<file path="src/rtl/seg7_scan_pkg.sv">
// Shared definitions for the seven-segment scanner.
//   DIGITS   : number of multiplexed digits
//   SEG_OFF  : all segments dark (active-low)
//   AN_OFF   : all anodes off (active-low)
//   hex_code : nibble -> active-low segment code {dp,g,f,e,d,c,b,a}, dp off
package seg7_scan_pkg;

   localparam int         DIGITS  = 8;
   localparam logic [7:0] SEG_OFF = 8'hFF;
   localparam logic [7:0] AN_OFF  = 8'hFF;

   localparam logic [7:0] HEX_0 = 8'hC0;
   localparam logic [7:0] HEX_1 = 8'hF9;
   localparam logic [7:0] HEX_2 = 8'hA4;
   localparam logic [7:0] HEX_3 = 8'hB0;
   localparam logic [7:0] HEX_4 = 8'h99;
   localparam logic [7:0] HEX_5 = 8'h92;
   localparam logic [7:0] HEX_6 = 8'h82;
   localparam logic [7:0] HEX_7 = 8'hF8;
   localparam logic [7:0] HEX_8 = 8'h80;
   localparam logic [7:0] HEX_9 = 8'h90;
   localparam logic [7:0] HEX_A = 8'h88;
   localparam logic [7:0] HEX_B = 8'h83;
   localparam logic [7:0] HEX_C = 8'hC6;
   localparam logic [7:0] HEX_D = 8'hA1;
   localparam logic [7:0] HEX_E = 8'h86;
   localparam logic [7:0] HEX_F = 8'h8E;

   function automatic logic [7:0] hex_code(input logic [3:0] nib);
      case (nib)
         4'h0: hex_code = HEX_0;
         4'h1: hex_code = HEX_1;
         4'h2: hex_code = HEX_2;
         4'h3: hex_code = HEX_3;
         4'h4: hex_code = HEX_4;
         4'h5: hex_code = HEX_5;
         4'h6: hex_code = HEX_6;
         4'h7: hex_code = HEX_7;
         4'h8: hex_code = HEX_8;
         4'h9: hex_code = HEX_9;
         4'hA: hex_code = HEX_A;
         4'hB: hex_code = HEX_B;
         4'hC: hex_code = HEX_C;
         4'hD: hex_code = HEX_D;
         4'hE: hex_code = HEX_E;
         default: hex_code = HEX_F;
      endcase
   endfunction

endpackage

</file>
<file path="src/rtl/seg7_scan_hex_to_seg7.sv">
// Combinational nibble + decimal point -> active-low segment pattern.
//   nib : hex digit value
//   dp  : decimal point, 1 = lit
//   seg : {dp,g,f,e,d,c,b,a}, active-low
module hex_to_seg7
   import seg7_scan_pkg::*;
(
   input  logic [3:0] nib,
   input  logic       dp,
   output logic [7:0] seg
);

   logic [7:0] code;

   assign code = hex_code(nib);
   assign seg  = {~dp, code[6:0]};

endmodule

</file>
<file path="src/rtl/seg7_scan.sv">
// 8-digit common-anode seven-segment scanner.
// Shows the 32-bit segdata as 8 hex digits, one digit per SCAN_DIV-cycle slot,
// with BLANK_CYC all-off cycles at the start of each slot against ghosting.
// Inputs are captured into shadow registers only at the frame boundary so a
// mid-scan write never tears the display.
//   seg_clk    : display clock
//   segrst     : synchronous active-high reset
//   segdata    : nibble i -> digit i (digit 0 rightmost)
//   segdp      : decimal point per digit, 1 = lit
//   segmask    : digit enable, 1 = may light
//   segmode    : 0 = plain hex, 1 = leading-zero blanking
//   seg_an     : anodes, active-low
//   seg_out    : segments {dp,g,f,e,d,c,b,a}, active-low
//   frame_tick : one-cycle pulse in the cycle the shadow holds new data
module seg7_scan
   import seg7_scan_pkg::*;
#(
   parameter int SCAN_DIV  = 100000,
   parameter int BLANK_CYC = 1000
) (
   input  logic        seg_clk,
   input  logic        segrst,
   input  logic [31:0] segdata,
   input  logic [7:0]  segdp,
   input  logic [7:0]  segmask,
   input  logic        segmode,
   output logic [7:0]  seg_an,
   output logic [7:0]  seg_out,
   output logic        frame_tick
);

   localparam int DW = (SCAN_DIV > 1) ? $clog2(SCAN_DIV) : 1;
   localparam logic [DW-1:0] DIV_LAST = DW'(SCAN_DIV - 1);
   localparam logic [DW-1:0] BLANK_W  = DW'(BLANK_CYC);

   logic [DW-1:0]     div_cnt;
   logic [2:0]        idx;
   logic [31:0]       sh_data;
   logic [7:0]        sh_dp;
   logic [7:0]        sh_mask;
   logic              sh_mode;

   logic              slot_end;
   logic              frame_end;
   logic              in_blank;
   logic [DIGITS-1:0] vis;
   logic [3:0]        cur_nib;
   logic [7:0]        cur_seg;
   logic [7:0]        an_code;

   assign slot_end  = (div_cnt == DIV_LAST);
   assign frame_end = slot_end && (idx == 3'd7);

   // With no blanking the compare would be constant-false; drop it entirely.
   if (BLANK_CYC == 0) begin : g_noblank
      assign in_blank = 1'b0;
   end else begin : g_blank
      assign in_blank = (div_cnt < BLANK_W);
   end

   // Leading-zero blanking: digit i goes dark when every nibble from 7 down
   // to i is zero. Digit 0 is exempt so a zero value still shows "0".
   for (genvar i = 0; i < DIGITS; i++) begin : g_vis
      if (i == 0) begin : g_d0
         assign vis[i] = sh_mask[i];
      end else begin : g_dn
         assign vis[i] = sh_mask[i] & (~sh_mode | (|sh_data[31:4*i]));
      end
   end

   assign cur_nib = sh_data[{idx, 2'b00} +: 4];
   assign an_code = ~(8'd1 << idx);

   hex_to_seg7 u_hex (
      .nib (cur_nib),
      .dp  (sh_dp[idx]),
      .seg (cur_seg)
   );

   always_ff @(posedge seg_clk) begin
      if (segrst) begin
         div_cnt    <= '0;
         idx        <= '0;
         sh_data    <= '0;
         sh_dp      <= '0;
         sh_mask    <= '0;
         sh_mode    <= 1'b0;
         seg_an     <= AN_OFF;
         seg_out    <= SEG_OFF;
         frame_tick <= 1'b0;
      end else begin
         div_cnt    <= slot_end ? '0 : div_cnt + 1'b1;
         if (slot_end) idx <= idx + 3'd1;   // 3-bit wrap 7 -> 0
         frame_tick <= frame_end;
         if (frame_end) begin
            sh_data <= segdata;
            sh_dp   <= segdp;
            sh_mask <= segmask;
            sh_mode <= segmode;
         end
         // Outputs reflect this cycle's (idx, div_cnt): one cycle of latency.
         if (in_blank || !vis[idx]) begin
            seg_an  <= AN_OFF;
            seg_out <= SEG_OFF;
         end else begin
            seg_an  <= an_code;
            seg_out <= cur_seg;
         end
      end
   end

endmodule

</file>
<file path="config.mk">
export PLATFORM = asap7
export DESIGN_NAME = seg7_scan
export DESIGN_NICKNAME = d
export VERILOG_FILES = /design/src/rtl/seg7_scan_pkg.sv /design/src/rtl/seg7_scan_hex_to_seg7.sv /design/src/rtl/seg7_scan.sv
export SDC_FILE = /design/constraint.sdc
export NUM_CORES = 1
export LEC_CHECK = 0
export BUFFER_PORTS_ARGS = -buffer_cell BUFx2_ASAP7_75t_R
export CAP_MARGIN = 20
export CORE_MARGIN = 1.2
export CORE_UTILIZATION = 45
export CORNER = WC
export DETAILED_ROUTE_END_ITERATION = 16
export PLACE_DENSITY = 0.76
export SLEW_MARGIN = 20
export SYNTH_ARGS = -nofsm -noshare
export SYNTH_HDL_FRONTEND = slang
export SYNTH_SLANG_ARGS = --single-unit
</file>
<file path="constraint.sdc">
# times in ps, capacitances in fF
create_clock -name seg_clk -period 495 [get_ports seg_clk]
set_clock_uncertainty 20 [all_clocks]
set_input_delay 0 -clock seg_clk [delete_from_list [all_inputs] [get_ports seg_clk]]
set_output_delay 0 -clock seg_clk [all_outputs]
set_load 1 [all_outputs]
</file>
Word level (Yosys, flattened, before mapping)
Memories as Yosys holds them, arrays and structs flattened. A register that Yosys moved wholly into a read port is not among the register bits.
Cells that the tools add are included.
{"block": "totals", "regBits": 86, "mem_bits_ro": 112, "input_bits": 51, "wordCells": 51, "n_memories": 1}
{"name": "(no name shown)", "words": 16, "width": 7, "read_ports": 1, "rd_clocked_by_memory_dff": 1, "wr": 0, "line": "seg7_scan_pkg.sv:30", "rtl": "case (nib)"}
{"block": "op_classes", "addsub": 2, "n_lt_le_gt_ge": 2, "n_eq_ne": 2, "shift": 2, "n_mux": 4, "bitwise": 17, "reduce_logical": 12}
{"op": "$shiftx A32 B6 Y4", "n": 1}
{"op": "$reduce_or A28 Y1", "n": 1}
{"op": "$reduce_or A24 Y1", "n": 1}
{"op": "$reduce_or A20 Y1", "n": 1}
{"op": "$add A17 B1 Y17 const B", "n": 1}
{"op": "$eq A17 B17 Y1 const B", "n": 1}
{"op": "$lt A17 B10 Y1 const B", "n": 1}
{"op": "$reduce_or A16 Y1", "n": 1}
{"op": "$reduce_or A12 Y1", "n": 1}
{"op": "$not A8 Y8", "n": 1}
{"op": "$reduce_or A8 Y1", "n": 1}
{"op": "$shl A1 B3 Y8 const A", "n": 1}
{"op": "$and A1 B1 Y1", "n": 7}
{"op": "$or A1 B1 Y1", "n": 7}
{"op": "$bmux W1 S3", "n": 2}
{"op": "$lt A3 B4 Y1 const B", "n": 1}
{"op": "$reduce_or A2 Y1", "n": 2}
{"op": "$reduce_or A4 Y1", "n": 1}
{"op": "$add A3 B1 Y3 const B", "n": 1}
{"op": "$eq A3 B3 Y1 const B", "n": 1}
{"op": "$mux W1", "n": 2}
{"op": "$not A1 Y1", "n": 2}
{"op": "$logic_and A1 B1 Y1", "n": 1}
{"op": "$logic_not A1 Y1", "n": 1}
{"op": "$logic_or A1 B1 Y1", "n": 1}

Longest topological paths before layout
Gate-level depths: netlist of the first run.
{"block": "logic_depth", "word_depth": 8, "ltp_mapped": 8}

Cells and area by module
Synthesis of the first run repeated with hierarchy kept, for this count alone.
{"block": "unflattened", "cells_unflattened": 435, "hier_area_um2": 56.818}
{"mod": "seg7_scan", "instances": 1, "cells_per_inst": 397, "area_each_um2": 53.071, "seq_area_each_um2": 25.078}
{"mod": "hex_to_seg7", "instances": 1, "cells_per_inst": 38, "area_each_um2": 3.747, "seq_area_each_um2": 0.000}

Worst setup path after synthesis of the first run
OpenSTA, ideal clock, no wires.
{"block": "synth_path", "kind": "register -> register", "from": "register div_cnt[0]", "to": "register div_cnt[16]", "t_arrival_ps": 433.2, "required_time_ps": 445.8, "setup_slack_ps": 12.6, "path_stages_with_launch": 7, "n_path_buf": 0, "cell_sequence": "DFFHQNx1 > OR5x1 > OR4x1 > OR3x1 > OR2x2 > OAI21x1 > AND3x2"}
{"block": "synth_via", "elab_chain_len": 2}
{"element": "start, declared", "line": "seg7_scan.sv:36", "rtl": "logic [DW-1:0] div_cnt;"}
{"element": "start signal, assigned", "line": "seg7_scan.sv:92", "rtl": "div_cnt <= slot_end ? '0 : div_cnt + 1'b1;"}
{"element": "branches (longest 2 deep; another with $add A17 B1 Y17)"}
Several ways; the timed one is not identified.
A chain may end at the register's enable or synchronous reset.

Worst setup path after layout of the first run
{"block": "layout_path", "from": "register div_cnt[4]", "to": "register div_cnt[16]"}
The elaborated chain is that of the path after synthesis.

==> flow_summary_export.csv, run 1 <==
group,metric,value,unit
sta,hold_viol,0,
logic_synthesis,yosysTopAreaCellShare,43.05,%
power_and_ir_drop,power_density,3834,mW/mm^2
drt,wl,1489,um
sta,setup_ws,6.096,ps
sta,finalSetupViolations,0,
power_and_ir_drop,netSwitchingFraction,20.37,%
floorplanning,start_util,46.62,%
floorplanning,dieArea,189.8,um^2
min_path,hold_class,"input port to register",
logic_synthesis,seq_area_frac_synth,43.05,%
grt,grt_pass1_wl,2006,um
drt,wl_per_cell,1.859,um
placement,dp_hpwl,841.5,um
drt,drc,0,
clock_tree,cts_root_buf,"BUFx4",
logic_synthesis,ys_ff_latch,86,
final_layout,finalNetCount,765,
grt,grt_pass1_vias,4404,
clock_tree,ctsHtreeMaxLevel,3,
sta,fmax,2.045,GHz
logic_synthesis,ys.flop_type,"DFFHQNx1",
floorplanning,dieHeight,13.78,um
final_layout,fillCellCount,516,
drt,firstDrtPassIters,4,
logic_synthesis,ys_warn_count,2,
drt,drtIter0Drc,113,
drt,via_per_inst,6.513,
logic_synthesis,synth_fp_nets,481,
placement,io_buffers,67,
placement,place_inst,580,
logic_synthesis,synth_common_cells,"86 x DFFHQNx1, 73 x INVx1, 40 x AO22x1",
clock_tree,cts_tree,"built",
floorplanning,rows,41,
sta,max_slew.worst_pin.slew,146.0,ps
setup_path,criticalPathCategory,"register to register",
run,cap_viol_max_count,0,
final_layout,diodes,0,
sta,tns,0,ps
setup_path,startpoint_type,"register",
grt,grt.overflow.total,0,
final_layout,multi_input_area,27.91,um^2
clock_tree,cts_max_path_buffers,2,
sta,finalCriticalPeriod,488.9,ps
setup_path,critPathRequiredTime,548,ps
clock_tree,clock_sinks,86,
grt,grtUsageTotal,7.913,%
drt,num_vias,5217,
setup_path,end_kind,"register",
final_layout,syn_to_final_growth,43.05,%
floorplanning,ios,68,
final_layout,seqCellArea,25.09,um^2
logic_synthesis,yosysUniqueCellTypes,41,
run_status,status,"complete, no violations",
logic_synthesis,syn_area,58.25,um^2
placement,pre_cts_ws,16.59,ps
power_and_ir_drop,pwr-share-seq,50.6,%
logic_synthesis,yosys-top-cells-area,"DFFHQNx1 43%, AO22x1 9.0%, INVx1 5.5%",
grt,grt_max_degree,51,
sta,slew_headroom,54.36,%
setup_path,cp_max_fo,4,
clock_tree,path_clk_slew,41,ps
sta,rsz0062_at_grt,"true",
clock_tree,clk_latency,95,ps
floorplanning,core,124.9,um^2
power_and_ir_drop,power_switching,65.09,uW
logic_synthesis,syn_avg_cell_area,0.1355,um^2
setup_path,crit_arrival,542,ps
power_and_ir_drop,clock_power_share,40.1,%
power_and_ir_drop,p_leak,1.145,uW
logic_synthesis,syn_inst,430,
sta,slew_violations,0,
power_and_ir_drop,ir_drop,2371,uV
placement,gp_congestion,0.5661,
drt,ant_nets,0,
power_and_ir_drop,p_int,253.2,uW
final_layout,finalNonFillerCells,801,
final_layout,drive_gt1_share,54.66,%
logic_synthesis,synth_most_common_cell,"DFFHQNx1",
sta,min_period_over_period,98.77,%
power_and_ir_drop,comb_power_share,9.3,%
clock_tree,numCtsBuffers,9,
floorplanning,die_w,13.78,um
logic_synthesis,synthArstFlopShare,0,%
logic_synthesis,synth_top_area_cell,"DFFHQNx1",
==> power by group through the flow <==
| stage | combinational (uW) | sequential (uW) | clock (uW) |
|---|---|---|---|
| after global routing | 30.7 | 162 | 133 |
| final | 29.7 | 162 | 128 |
| after floorplan | 3.75 | 169 | 0 |
| after CTS | 20.2 | 162 | 127 |
| after detailed placement | 10.0 | 169 | 0 |
| after global placement | 9.84 | 169 | 0 |
==> cells in the final DEF, fill, tap and decap left out, types with 3 or more instances in the layout <==
cell	instances
AND2x2	13
AND3x1	19
AND4x1	10
AND5x1	3
AO211x2	3
AO21x1	7
AO221x1	7
AO22x1	39
AO22x2	11
BUFx2	290
BUFx4	10
BUFx6f	4
DFFHQNx1	85
INVx1	72
NAND2x1	32
NOR2x1	6
NOR3x1	6
OA211x2	21
OA21x2	5
OAI21x1	8
OR2x2	6
OR3x1	20
OR4x1	7
XNOR2x2	3
XOR2x2	3
==> layout make-up <==
type,instances,area share (%)
multi-input combinational,247,33.49
sequential,86,30.11
timing repair buffer,296,26.46
inverter,74,3.920
tap,82,2.870
clock buffer,15,2.765
clock inverter,1,0.3850
==> kinds of logic (layout without fill, tap and decap cells) <==
| family | Yosys count | after routing | synth area share [%] |
|---|---|---|---|
| compound gates | 107 | 107 | 24.01 |
| fa+ha+maj | 1 | 1 | 0.2253 |
| xor+xnor | 7 | 7 | 1.952 |
| flops | 86 | 86 | 43.05 |
| buf+inv | 97 | 386 | 9.212 |
| simple gates | 132 | 132 | 21.55 |
==> per-stage QoR <==
step	total power, uW	hold slack [ps]	util, %	cell area (um^2)
final	319.5	18.72	66.69	83.32
after global routing	325.0	14.45	66.69	83.32
after CTS	309.4	-34.83	61.62	76.98
after detailed placement	178.6	13.47	52.46	65.54
after global placement	178.5	13.20	52.46	65.54
after floorplan	172.7	-25.18	-	58.25
==> per-layer routing <==
layer / up-vias / wire (um) / track usage [%]
M1: 2071 / - / -
M2: 2776 / 522 / 17.04
M3: 320 / 784 / 16.31
M4: 50 / 133 / 2.575
M5: 0 / 49 / 2.552
M6: 0 / 0 / 0
M7: - / 0 / 0
==> worst max-delay path: stages, from the launching register on <==
cell and delay, ps:
DFFHQNx1 85, OR5x1 92, BUFx3 37, OR4x1 61, OR3x1 57, OR2x2 51
OAI21x1 21, AND3x2 44
==> path summary, 6_finish.rpt <==
path / start / end / slack [ps] / cells after the start
worst max-delay path: div_cnt[4] / div_cnt[16] / 6 / 7
worst min register to register: sh_mask[7] / sh_mask[7] / 83 / 2
worst max register to register: div_cnt[4] / div_cnt[16] / 6 / 7
worst min-delay path: segdp[0] / sh_dp[0] / 19 / 6
==> timing repair <==
action,4_1_cts,5_1_grt
setup endpoints to repair,0,24
endpoints found under the hold margin,69,53
hold buffers,121,80
setup buffers,0,3
resized for setup,0,8
==> flip-flops by register name (all words and copies together) (netlist names) <==
register    count
seg_out         8
sh_dp           8
div_cnt        17
frame_tick      1
seg_an          8
sh_data        32
sh_mode         1
idx             3
sh_mask         8
(Power assumes the default switching activity.)
==> inputs of run 2 (changes only) <==
- REMOVE_ABC_BUFFERS: unset -> 1
==> run 2 against run 1 <==
Power up 0.87%. Wire length is 3.0% lower. Die area is the same. Worst setup slack got worse by 4.5 ps. First-iteration DRC count rose by 11%. Critical path type unchanged. Critical endpoint is now seg_out[0].
==> flow_summary_export.csv, run 2 (synthesis results as in run 1) <==
group,metric,value,unit
setup_path,cp_slowest_cell,"DFFHQNx2",
final_layout,syn_to_final_growth,43.48,%
final_layout,final_common_cell,"BUFx2",
setup_path,crit_arrival,563,ps
drt,wl,1445,um
sta,finalCriticalPeriod,493.4,ps
final_layout,final_util,66.89,%
sta,slew_violations,0,
final_layout,finalNetCount,769,
sta,max_slew.worst_pin.slew,147.7,ps
final_layout,drive_gt1_share,54.63,%
clock_tree,path_clk_slew,40,ps
sta,rsz0062_at_grt,"true",
floorplanning,dieArea,189.8,um^2
floorplanning,ios,68,
setup_path,crit_path_max_incr_delay,103,ps
power_and_ir_drop,ir_drop,2300,uV
floorplanning,dieHeight,13.78,um
final_layout,top_regs,"sh_data: 32 flops, div_cnt: 17 flops",
final_layout,top_register,"sh_data",
power_and_ir_drop,power_density,3856,mW/mm^2
setup_path,critical_path_buf_inv_count,1,
clock_tree,cts_root_buf,"BUFx4",
grt,grt_pass1_wl,2017,um
setup_path,path_cells,"BUFx6f, NAND2x1, OA211x2, OR4x1, OA211x2, AND3x1, OR4x1",
min_path,hold_class,"input port to register",
setup_path,r2r-end,"seg_out[0]",
setup_path,reg2reg_from,"idx[1]",
floorplanning,start_util,46.62,%
setup_path,r2r_cells,7,
final_layout,diodes,0,
grt,grt.overflow.total,0,
run_status,status,"complete, no violations",
floorplanning,rows,41,
clock_tree,clock_sinks,86,
drt,drtIter0Drc,125,
setup_path,cp_top_family,"simple AND/OR/NAND/NOR gates",
placement,pre_cts_ws,11.94,ps
power_and_ir_drop,p_leak,1.185,uW
clock_tree,numCtsBuffers,9,
clock_tree,cts_tree,"built",
setup_path,criticalPathCategory,"register to register",
drt,wl_per_cell,1.795,um
placement,gp_congestion,0.5654,
sta,min_period_over_period,99.67,%
sta,slew_headroom,53.84,%
sta,finalSetupViolations,0,
run,cap_viol_max_count,0,
final_layout,finalNonFillerCells,805,
sta,setup_ws,1.641,ps
min_path,min-delay-start,"segrst",
sta,hold_viol,0,
min_path,hold_depth,6,
clock_tree,clk_latency,95,ps
placement,place_inst,584,
grt,grt_max_degree,40,
final_layout,mostFrequentLayoutCells,"291 x BUFx2, 85 x DFFHQNx1, 73 x INVx1",
placement,io_buffers,67,
sta,fmax,2.027,GHz
drt,firstDrtPassIters,4,
clock_tree,cts_max_path_buffers,2,
final_layout,largest_reg_flops,32,
setup_path,r2r_setup_slack,2,ps
drt,drc,0,
drt,via_per_inst,6.399,
drt,ant_nets,0,
placement,dp_hpwl,853.6,um
setup_path,critPathRequiredTime,564,ps
grt,grt_pass1_vias,4411,
drt,num_vias,5151,
setup_path,startpoint_type,"register",
clock_tree,ctsHtreeMaxLevel,3,
floorplanning,core,124.9,um^2
grt,grtUsageTotal,8.078,%
floorplanning,die_w,13.78,um
min_path,holdPathEnd,"idx[2]",
setup_path,cp_max_fo,15,
setup_path,end_kind,"register",
-- run 2: repair_timing --
item,in CTS,in global routing
gates resized for setup,0,3
endpoints found under the hold margin,69,53
setup endpoints to repair,0,27
hold buffers,123,77
setup buffers,0,5
-- run 2: area by class of cell --
type	instances	area, um^2
Multi-Input combinational cell	247	27.83
Sequential cell	86	25.09
Timing Repair Buffer	300	22.47
Fill cell	509	41.36
Clock inverter	1	0.1021
Tap cell	82	2.391
Inverter	74	3.251
Clock buffer	15	2.435
-- run 2: routing by layer --
| metal | wire (um) | track usage, % | up-vias | share of wire (%) |
|---|---|---|---|---|
| M2 | 516 | 17.70 | 2715 | 36 |
| M1 | - | - | 2079 | - |
| M3 | 738 | 15.95 | 301 | 51 |
| M5 | 69 | 3.786 | 0 | 4.8 |
| M6 | 0 | 0 | 0 | 0 |
| M4 | 121 | 2.060 | 56 | 8.4 |
| M7 | 0 | 0 | - | 0 |
-- run 2: report_power, final --
part / leakage [uW] / internal (uW) / switching (uW)
registers: 0.230 / 161 / 0.216
logic: 0.907 / 18.0 / 8.12
clock network: 0.0487 / 77.2 / 56.3
-- run 2: worst register-to-register path: stages, from the launching register on --
cell and delay (ps):
DFFHQNx2 103, BUFx6f 46, NAND2x1 16, OA211x2 53
OR4x1 86, OA211x2 78, AND3x1 29, OR4x1 58
-- run 2: per-stage QoR --
stage / hold WS [ps] / instance area [um^2] / TNS (ps) / total power (uW)
3_5_place_dp: 14.26 / 65.84 / 0 / 178.8
5_1_grt: 5.390 / 83.57 / -23.33 / 328.7
2_1_floorplan: -25.18 / 56.13 / -9241 / 171.9
6_report: 8.194 / 83.57 / 0 / 322.3
3_3_place_gp: 14.24 / 65.84 / 0 / 178.7
4_1_cts: -85.56 / 77.35 / 0 / 313.5
-- run 2: worst max path at each step --
stage / from / endpoint / slack (ps) / cells after the start
detailed placement: idx[1] / seg_out[0] / 12 / 7
finish: idx[1] / seg_out[0] / 2 / 7
CTS: idx[1] / seg_out[0] / 3 / 7
floorplan: idx[1] / seg_out[0] / -217 / 6
global route: idx[1] / seg_out[3] / -5 / 8
global placement: idx[1] / seg_out[0] / 14 / 7
==> inputs of run 3 (changes only) <==
- CAP_MARGIN: 20 -> unset
- CORE_MARGIN: 1.2 -> unset
==> run 3 against run 2 <==
The run now ends with setup timing unresolved. Maximum frequency is 0.50% lower. Sequential share of layout area is 0.10 points lower. Die area is 5.7% lower. Largest cell class unchanged.
==> flow_summary_export.csv, run 3 (synthesis results as in run 1) <==
group,metric,value,unit
grt,grt.overflow.total,0,
clock_tree,cts_tree,"built",
drt,wl_m4,124,um
setup_path,criticalPathCategory,"register to register",
final_layout,largest_reg_flops,32,
setup_path,crit_path_max_incr_delay,102,ps
final_layout,drive_gt1_share,54.38,%
power_and_ir_drop,power_density,3815,mW/mm^2
setup_path,r2r-end,"seg_out[0]",
setup_path,critPathRequiredTime,566,ps
drt,wl_m2,510,um
min_path,hold_depth,6,
final_layout,stdcell_area,83.86,um^2
drt,wl_per_cell,1.813,um
power_and_ir_drop,comb_power_share,9.3,%
power_and_ir_drop,power_switching,73.46,uW
power_and_ir_drop,ir_drop,1806,uV
floorplanning,start_util,46.40,%
setup_path,cp_max_fo,15,
clock_tree,path_clk_slew,48,ps
power_and_ir_drop,pwr-share-seq,50.5,%
setup_path,r2r_cells,7,
sta,max_slew.worst_pin.slew,140.2,ps
drt,ant_nets,0,
sta,setup_ws,-0.8301,ps
power_and_ir_drop,p_leak,1.150,uW
min_path,holdPathEnd,"sh_data[4]",
drt,drtIter0Drc,128,
power_and_ir_drop,power,320.0,uW
clock_tree,numCtsBuffers,9,
floorplanning,core,125.5,um^2
clock_tree,clock_sinks,86,
floorplanning,die_w,13.38,um
drt,wl,1452,um
clock_tree,cts_root_buf,"BUFx4",
sta,rsz0062_at_grt,"true",
setup_path,reg2reg_from,"idx[1]",
min_path,hold_class,"input port to register",
sta,finalSetupViolations,1,
clock_tree,ctsHtreeMaxLevel,3,
final_layout,finalNonFillerCells,801,
placement,gp_congestion,0.5763,
floorplanning,dieArea,178.9,um^2
floorplanning,rows,41,
grt,grt_pass1_wl,1978,um
power_and_ir_drop,netSwitchingFraction,22.96,%
final_layout,syn_to_final_growth,43.98,%
setup_path,end_kind,"register",
grt,grt_pass1_vias,4370,
setup_path,startpoint_type,"register",
floorplanning,dieHeight,13.38,um
sta,fmax,2.017,GHz
power_and_ir_drop,clock_power_share,40.2,%
drt,drc,0,
clock_tree,clk_latency,98,ps
final_layout,final_common_cell,"BUFx2",
drt,firstDrtPassIters,4,
run_status,status,"finished with violations",
setup_path,critical_path_buf_inv_count,1,
grt,grt_max_degree,39,
final_layout,mostFrequentLayoutCells,"287 x BUFx2, 85 x DFFHQNx1, 73 x INVx1",
setup_path,crit_top_cell,"OA211x2",
sta,hold_viol,0,
setup_path,crit_arrival,567,ps
setup_path,path_cells,"BUFx6f, NAND2x1, OA211x2, OR4x2, OA211x2, AND3x1, OR4x1",
placement,dpl-instance-area,65.58,um^2
min_path,min-delay-start,"segdata[4]",
setup_path,cp_top_family,"simple AND/OR/NAND/NOR gates",
power_and_ir_drop,p_int,245.4,uW
drt,via_per_inst,6.513,
grt,grtUsageTotal,8.468,%
sta,finalCriticalPeriod,495.8,ps
sta,slew_violations,0,
placement,io_buffers,67,
sta,hold_slack,12.97,ps
final_layout,top_regs,"sh_data: 32 flops, div_cnt: 17 flops",
run,cap_viol_max_count,0,
drt,num_vias,5217,
placement,place_inst,580,
sta,min_period_over_period,100.2,%
floorplanning,ios,68,
drt,wl_m3,748,um
clock_tree,cts_max_path_buffers,2,
setup_path,r2r_setup_slack,-0.8,ps
run_status,violations,"setup timing",
placement,pre_cts_ws,10.72,ps
final_layout,fillCellCount,519,
placement,dp_hpwl,856.8,um
final_layout,diodes,0,
sta,slew_headroom,56.19,%
final_layout,top_register,"sh_data",
final_layout,finalNetCount,765,
setup_path,cp_slowest_cell,"DFFHQNx2",
==> run 3: cell count changes in the layout (fill, tap and decap cells not counted), sizes merged <==
cell     delta
CKINVDC     +3
BUF         -8
INV         +1
==> run 3: timing repair <==
item	in CTS	in global routing
setup buffers	0	3
hold endpoints to repair	70	53
hold buffers	120	81
resized for setup	0	6
endpoints found under the setup margin	0	27
==> run 3: final cells by class <==
class	instances	area, um^2	share of cell area (%)
Timing Repair Buffer	296	22.23	26.51
Inverter	74	3.251	3.877
Multi-Input combinational cell	247	27.83	33.19
Clock inverter	5	1.268	1.513
Tap cell	82	2.391	2.851
Clock buffer	11	1.793	2.138
Sequential cell	86	25.09	29.92
==> run 3: worst max-delay path by stage <==
| stage | start | to | cells past startpoint |
|---|---|---|---|
| floorplan | idx[1] | seg_out[0] | 6 |
| global placement | idx[1] | seg_out[0] | 7 |
| detailed placement | idx[1] | seg_out[0] | 7 |
| CTS | idx[1] | seg_out[0] | 7 |
| global route | idx[1] | seg_out[0] | 7 |
| finish | idx[1] | seg_out[0] | 7 |
==> run 3: per-stage QoR <==
step / util [%] / setup TNS (ps)
2_1_floorplan: - / -9241
3_3_place_gp: 52.24 / 0
3_5_place_dp: 52.24 / 0
4_1_cts: 61.65 / 0
5_1_grt: 66.81 / -18.30
6_report: 66.81 / -0.8301
==> run 3: power groups by stage <==
stage / registers, uW / logic [uW] / clock network, uW
finish: 161 / 29.7 / 129
CTS: 161 / 20.0 / 130
global placement: 169 / 10.2 / 0
global route: 161 / 30.9 / 134
detailed placement: 169 / 10.2 / 0
floorplan: 169 / 2.97 / 0
==> run 3: worst reg2reg max path, stage delays in order (launching register included) <==
cell	delay (ps)
DFFHQNx2	102
BUFx6f	47
NAND2x1	19
OA211x2	54
OR4x2	89
OA211x2	73
AND3x1	30
OR4x1	58
==> run 3: metal layers <==
metal / global-route usage (%) / part of all wire (%) / up-vias
M1: - / - / 2073
M2: 18.45 / 35 / 2733
M3: 17.06 / 52 / 346
M4: 2.251 / 8.5 / 63
M5: 3.680 / 4.8 / 2
M6: 0 / 0 / 0
M7: 0 / 0 / -
